### src/rtl/mano_req_encoder.sv
// mano_req_encoder
//   Sequential request encoder/arbiter for the Mano datapath. Up to seven
//   request lines are latched as pending and one winner at a time is
//   presented as a 3-bit code (k = line k-1, 0 = no grant) with a
//   valid/ack handshake. An optional wait timeout withdraws an
//   unacknowledged grant.
//
// Parameters
//   TIMEOUT  cycles a grant may wait for ack (0 = never withdrawn), 0..255
//
// Ports
//   clk    in   rising-edge clock
//   rst_n  in   asynchronous active-low reset
//   req    in   [6:0] request lines (level or single-cycle pulse)
//   ack    in   consumer accepts current grant (ignored while valid=0)
//   code   out  [2:0] registered grant code, 0 when idle
//   valid  out  registered, code/grant meaningful
//   grant  out  [6:0] one-hot decode of code, zero when idle
//   pend   out  [6:0] pending register
//   tmo    out  one-cycle pulse after a grant is withdrawn by timeout
//
// Build option
//   MANO_REQ_RR_EN  defined: round-robin priority starting after the last
//                   acked line; undefined: fixed priority, line 0 highest.

module mano_req_encoder #(
    parameter int TIMEOUT = 0
) (
    input  logic       clk,
    input  logic       rst_n,
    input  logic [6:0] req,
    input  logic       ack,
    output logic [2:0] code,
    output logic       valid,
    output logic [6:0] grant,
    output logic [6:0] pend,
    output logic       tmo
);

    typedef enum logic {
        IDLE  = 1'b0,
        GRANT = 1'b1
    } state_t;

    localparam logic       TMO_EN   = (TIMEOUT != 0);
    localparam logic [7:0] TMO_LAST = (TIMEOUT == 0) ? 8'd0 : 8'(TIMEOUT - 1);

    state_t     state;
    logic [7:0] wait_cnt;
    logic [6:0] cand;
    logic [6:0] clr;
    logic [2:0] win_idx;
    logic       win_any;

    // Requests arriving this cycle are eligible immediately, giving the
    // single-cycle request-to-grant latency from IDLE.
    assign cand = pend | req;

    // Only an acknowledged grant retires its pending bit.
    assign clr = (state == GRANT && ack) ? grant : 7'd0;

`ifdef MANO_REQ_RR_EN
    // Line index searched first; one past the most recently acked line.
    logic [2:0] ptr;
    int         pos;

    always_comb begin
        win_idx = 3'd0;
        win_any = 1'b0;
        pos     = 0;
        for (int i = 0; i < 7; i++) begin
            pos = int'(ptr) + i;
            if (pos >= 7) begin
                pos = pos - 7;
            end
            if (!win_any && cand[3'(pos)]) begin
                win_any = 1'b1;
                win_idx = 3'(pos);
            end
        end
    end

    // code holds line+1, which is exactly the next line to search from.
    always_ff @(posedge clk or negedge rst_n) begin
        if (!rst_n) begin
            ptr <= 3'd0;
        end else if (state == GRANT && ack) begin
            ptr <= (code == 3'd7) ? 3'd0 : code;
        end
    end
`else
    always_comb begin
        win_idx = 3'd0;
        win_any = |cand;
        // Descending scan so the lowest set line is the last one written.
        for (int i = 6; i >= 0; i--) begin
            if (cand[3'(i)]) begin
                win_idx = 3'(i);
            end
        end
    end
`endif

    always_ff @(posedge clk or negedge rst_n) begin
        if (!rst_n) begin
            state    <= IDLE;
            code     <= 3'd0;
            valid    <= 1'b0;
            grant    <= 7'd0;
            pend     <= 7'd0;
            tmo      <= 1'b0;
            wait_cnt <= 8'd0;
        end else begin
            tmo  <= 1'b0;
            // New requests override the clear so a line re-requested on its
            // own ack edge stays pending.
            pend <= (pend & ~clr) | req;
            case (state)
                IDLE: begin
                    if (win_any) begin
                        state    <= GRANT;
                        valid    <= 1'b1;
                        code     <= win_idx + 3'd1;
                        grant    <= 7'd1 << win_idx;
                        wait_cnt <= 8'd0;
                    end
                end
                GRANT: begin
                    if (ack) begin
                        state <= IDLE;
                        valid <= 1'b0;
                        code  <= 3'd0;
                        grant <= 7'd0;
                    end else if (TMO_EN && wait_cnt == TMO_LAST) begin
                        state <= IDLE;
                        valid <= 1'b0;
                        code  <= 3'd0;
                        grant <= 7'd0;
                        tmo   <= 1'b1;
                    end else begin
                        wait_cnt <= wait_cnt + 8'd1;
                    end
                end
                default: begin
                    state <= IDLE;
                end
            endcase
        end
    end

endmodule

### config.mk
export PLATFORM = asap7
export DESIGN_NAME = mano_req_encoder
export DESIGN_NICKNAME = d
export VERILOG_FILES = /design/src/rtl/mano_req_encoder.sv
export SDC_FILE = /design/constraint.sdc
export NUM_CORES = 1
export LEC_CHECK = 0
export BUFFER_PORTS_ARGS = -buffer_cell BUFx3_ASAP7_75t_R
export CAP_MARGIN = 40
export CORE_UTILIZATION = 50
export CORNER = TC
export CTS_CLUSTER_SIZE = 8
export DETAILED_ROUTE_END_ITERATION = 16
export PLACE_DENSITY = 0.75
export SYNTH_ARGS = -nofsm -noshare
export SYNTH_HDL_FRONTEND = slang
export SYNTH_SLANG_ARGS = --single-unit
export TNS_END_PERCENT = 5
### constraint.sdc
# times in ps, capacitances in fF
create_clock -name clk -period 279 [get_ports clk]
set_input_delay 69.75 -clock clk [delete_from_list [all_inputs] [get_ports clk]]
set_output_delay 69.75 -clock clk [all_outputs]
set_load 1 [all_outputs]
-- After elaboration in Yosys (flattened, before gate mapping)
Index checks and enable logic that the tools add are counted.
- register bits after elaboration: 19
- bits in latches: 0
- memory bits (writable): 0
- ROM bits: 0
- input port bits: 10
- output and inout port bits: 19
- word-level logic and storage cells: 34
- memories kept: 0
- add/sub/neg operators: 1
- multipliers: 0
- div/mod/pow operators: 0
- magnitude comparators: 0
- eq/ne operators: 2
- shifts and indexed selects: 1
- muxes and demuxes: 17
- bitwise gates (word level): 5
- reductions and logical operators: 3
- operators by type and width (kind ; count):
    two-way mux 7 bit ; 3
    OR 7 bit ; 2
    one-hot mux 7 bit (2 select lines) ; 1
    two-way mux 3 bit ; 3
    AND 7 bit ; 1
    NOT 7 bit ; 1
    OR reduction 7 bit ; 1
    << shifter 1 x 3 -> 7 bit, first input constant ; 1
    two-way mux 2 bit ; 3
    one-hot mux 3 bit (2 select lines) ; 1
    two-way mux 1 bit ; 4
    inequality test 2 bit, second input constant ; 2
    one-hot mux 1 bit (2 select lines) ; 2
    adder 3 x 1 -> 3 bit, second input constant ; 1
    AND reduction 2 bit ; 1
    logical AND 1 bit ; 1
    NOT 1 bit ; 1

-- Depth between registers and ports, before layout
- depth after elaboration: 8
- depth in mapped cells: 5
- mapped depth without buffers: 5

-- Worst setup path before layout
OpenSTA, ideal clock, no wires.
- kind: input -> register
- start: input req[1]
- end: register code[1]
- library setup time: 20.5 ps
- data arrival time: 222.8 ps
- required time: 258.5 ps
- path slack: 35.8 ps
- stages: 5
- path buffers: 0
- cells stage by stage: INVx2 AND4x2 AND5x2 AO21x2 AO221x2
- longest elaborated chain between the ends: 6
- elaborated cells between the ends (all ways): 9
- those cells by class: 1 x add/sub; 1 x eq/ne; 4 x mux; 1 x bitwise; 2 x reduce/logical
- ends and longest elaborated chain (item ; RTL line ; source):
    start, declared ; 31 ; input logic [6:0] req,
    OR 7 bit (*) ; 57 ; assign cand = pend | req;
    two-way mux 2 bit ; 97 ; if (cand[3'(i)]) begin
    two-way mux 3 bit ; 97 ;
    adder 3 x 1 -> 3 bit ; 123 ; code <= win_idx + 3'd1;
    two-way mux 3 bit ; 120 ; if (win_any) begin
    one-hot mux 3 bit (2 select lines) ; 118 ; case (state)
    end signal, assigned ; 123 ;
    end, declared ; 33 ; output logic [2:0] code,
Every way passes the cells marked *; elsewhere a longest branch is shown, timed or not. The select of a mux whose other input is x is not followed.
A chain may end at the register's enable or synchronous reset.

-- Final worst setup path
- start: register pend[1]
- end: register code[1]
- longest elaborated chain between the ends: 6
- elaborated cells between the ends (all ways): 9
- those cells by class: 1 x add/sub; 1 x eq/ne; 4 x mux; 1 x bitwise; 2 x reduce/logical
- ends and longest elaborated chain (item ; RTL line ; source):
    start, declared ; 36 ; output logic [6:0] pend,
    start signal, assigned ; 117 ; pend <= (pend & ~clr) | req;
    OR 7 bit (*) ; 57 ;
    two-way mux 2 bit ; 97 ;
    two-way mux 3 bit ; 97 ;
    adder 3 x 1 -> 3 bit ; 123 ;
    two-way mux 3 bit ; 120 ;
    one-hot mux 3 bit (2 select lines) ; 118 ;
Marks and branches as above.

==> metrics.md <==
| Metric | Value |
|---|---|
| Avg Synthesized Cell Area | `0.135 um2` |
| Least-Margin Pin Slew | `77.7 ps` |
| Share of the synthesized area in the top cell type | `0.503` |
| Setup Total Neg Slack | `0 ps` |
| Max Cap Viol | `0` |
| CTS tree | `done` |
| Synth area leaders | `DFFASRHQNx1 50%, INVx1 8.5%, AO21x1 4.6%` |
| Final Hold Fails | `0` |
| DRT Wirelength | `214 um` |
| Die width | `6.76 um` |
| TritonCTS sink count | `15` |
| Vias | `831` |
| NumNets Final | `135` |
| CP startpoint | `pend[1]` |
| Register area share after synthesis | `0.503` |
| Routed vias/inst | `5.26` |
| Synth Cell Area | `11.3 um2` |
| Synth cell types | `25` |
| Outcome | `complete, no violations` |
| Die Height | `6.76 um` |
| Crit path DAT | `268 ps` |
| Port Buf Inserts | `24` |
| CTS root buf | `BUFx2` |
| Syn. warnings | `1` |
| Setup Skew | `3.14 ps` |
| Initial DRC Count | `7` |
| M3 WL | `103 um` |
| Cell Area, Placed | `14.8 um2` |
| Hold slack | `20.0 ps` |
| Critical path class | `register to register` |
| RSZ-0062 raised after global routing | `no` |
| Mapped Cells | `84` |
| Clock slew at reported path FFs | `26 ps` |
| # fillers | `127` |
| Number of remaining DRC errors | `0` |
| H-Tree Depth | `1` |
| Setup ws final | `36.9 ps` |
| Slew margin rel. | `0.757` |
| Core footprint | `21.6 um2` |
| Power Density | `7110 mW/mm2` |
| Routed WL per cell | `1.35 um` |
| Hpwl dp | `175 um` |
| Worst IR Drop VDD | `3.51 mV` |
| Largest net degree at the start of global routing | `16` |
| Starting Density | `0.525` |
| Maximum clock insertion buffer count | `2` |
| Count of cells resized by post-cts repair | `0` |
| Lkg Pwr | `11.5 nW` |
| Seq cells post-synth | `15` |
| Final setup vio count | `0` |
| Wl on M2 | `70 um` |
| Worst setup SP type | `register` |
| Hold/Removal Path Class | `primary input to async pin` |
| Area grow syn2layout | `33.2%` |
| DR pass1 iterations | `3` |
| Post-route ant nets | `0` |
| Vias in the first global route | `850` |
| Commonest non-fill, non-tap cell in the layout | `BUFx3` |
| Fraction of layout cells with a size suffix above 1 | `0.355` |
| Pre-CTS setup slack | `14.3 ps` |
| Antenna Diode Count | `0` |
| Final non-filler cell area | `15.1 um2` |
| First-pass GRT wire length | `352 um` |
| Die area | `45.6 um2` |
| # rows | `17` |
| Overall routing resource usage | `0.0642` |
| Final Critical Period | `242 ps` |
| Max FO, Critical Path | `5` |
| Total CTS buffers | `3` |
| Pins Over Slew Limit | `0` |
| Number of I/O pins | `29` |
| Worst R2R Start | `pend[1]` |
| Top FF cell, synth | `DFFASRHQNx1` |
| Crit. End Element | `register` |
| Crit share post-route | `0.868` |
| Post-CTS Hold Fix Bufs | `0` |
| Setup Fix Bufs, Post-CTS | `0` |
| Max Fclk | `4130 MHz` |
| Most frequent cells in the layout | `25 x BUFx3, 22 x INVx1, 15 x DFFASRHQNx1, 15 x TIEHIx1` |
| Final core occ | `0.699` |
| Total congestion overflow | `0` |
| DR WL M4 | `19 um` |
| GP Congestion | `0.485` |
| Worst skew pair latency | `43 ps` |
| Synth async-reset ratio | `1.00` |
| Leading area contributor after synthesis | `DFFASRHQNx1` |
| Worst EP required | `305 ps` |
-- worst paths after layout --
| check | to | slack [ps] | depth (start not counted) |
|---|---|---|---|
| hold / removal | pend[4] | 20 | 1 |
| hold reg to reg | pend[5] | 58 | 1 |
| max in group asynchronous | grant[0] | 242 | 1 |
| setup / recovery | code[1] | 37 | 4 |
| min in group clk | valid | 34 | 2 |
| setup reg to reg | code[1] | 37 | 4 |
-- critical path, stage by stage (launching register included) --
cell and delay, ps:
DFFASRHQNx1 70, AND4x2 46, AND5x2 45, AO21x2 31, AO221x2 33
-- power breakdown --
part	switching, W	internal, W	total, W
clock	0.0000197	0.0000146	0.0000343
sequential	0.00000261	0.0000514	0.0000540
combinational	0.0000106	0.00000836	0.0000189
total	0.0000329	0.0000744	0.000107
-- per-layer routing --
layer	global-route usage	part of all wire	up-vias
M7	0	0	-
M6	0	0	0
M5	0.0473	0.098	0
M4	0.0231	0.089	23
M3	0.122	0.48	49
M2	0.126	0.33	438
M1	-	-	321
-- logic make-up (layout without fill, tap and decap cells) --
family	Yosys count	count (layout)	share of synthesized area
buffers and inverters	30	53	0.135
other	2	19	0.00773
AND/OR/NAND/NOR	19	19	0.171
AO/OA/AOI/OAI	18	18	0.183
flip-flops	15	15	0.503
-- per-stage QoR --
| step | power (W) | instances |
|---|---|---|
| 2_1_floorplan | 0.0000667 | 101 |
| 3_3_place_gp | 0.0000743 | 154 |
| 3_5_place_dp | 0.0000745 | 154 |
| 4_1_cts | 0.000108 | 158 |
| 5_1_grt | 0.000111 | 158 |
| 6_report | 0.000107 | 158 |
-- cell usage after synthesis (2+ instances only) --
cell,number
INVx1,22
DFFASRHQNx1,15
AO21x1,6
NAND2x1,6
BUFx2,5
OR2x2,4
AOI21x1,3
AND2x2,2
AND4x1,2
AO32x2,2
INVx2,2
OAI21x1,2
-- area by class of cell --
type	count	area, um2	area share
clock buffers	4	0.292	0.0193
multi-input cells	37	4.01	0.266
well taps	34	0.991	0.0658
inverters	24	1.08	0.0716
tie cells	19	0.831	0.0551
flip-flops and latches	15	5.69	0.377
repair buffers	25	2.19	0.145
-- state kept, by name (all words and copies together), names as in the netlist --
register / flops
state: 1
valid: 1
grant: 3
pend: 7
code: 3
(Power assumes the default switching activity.)
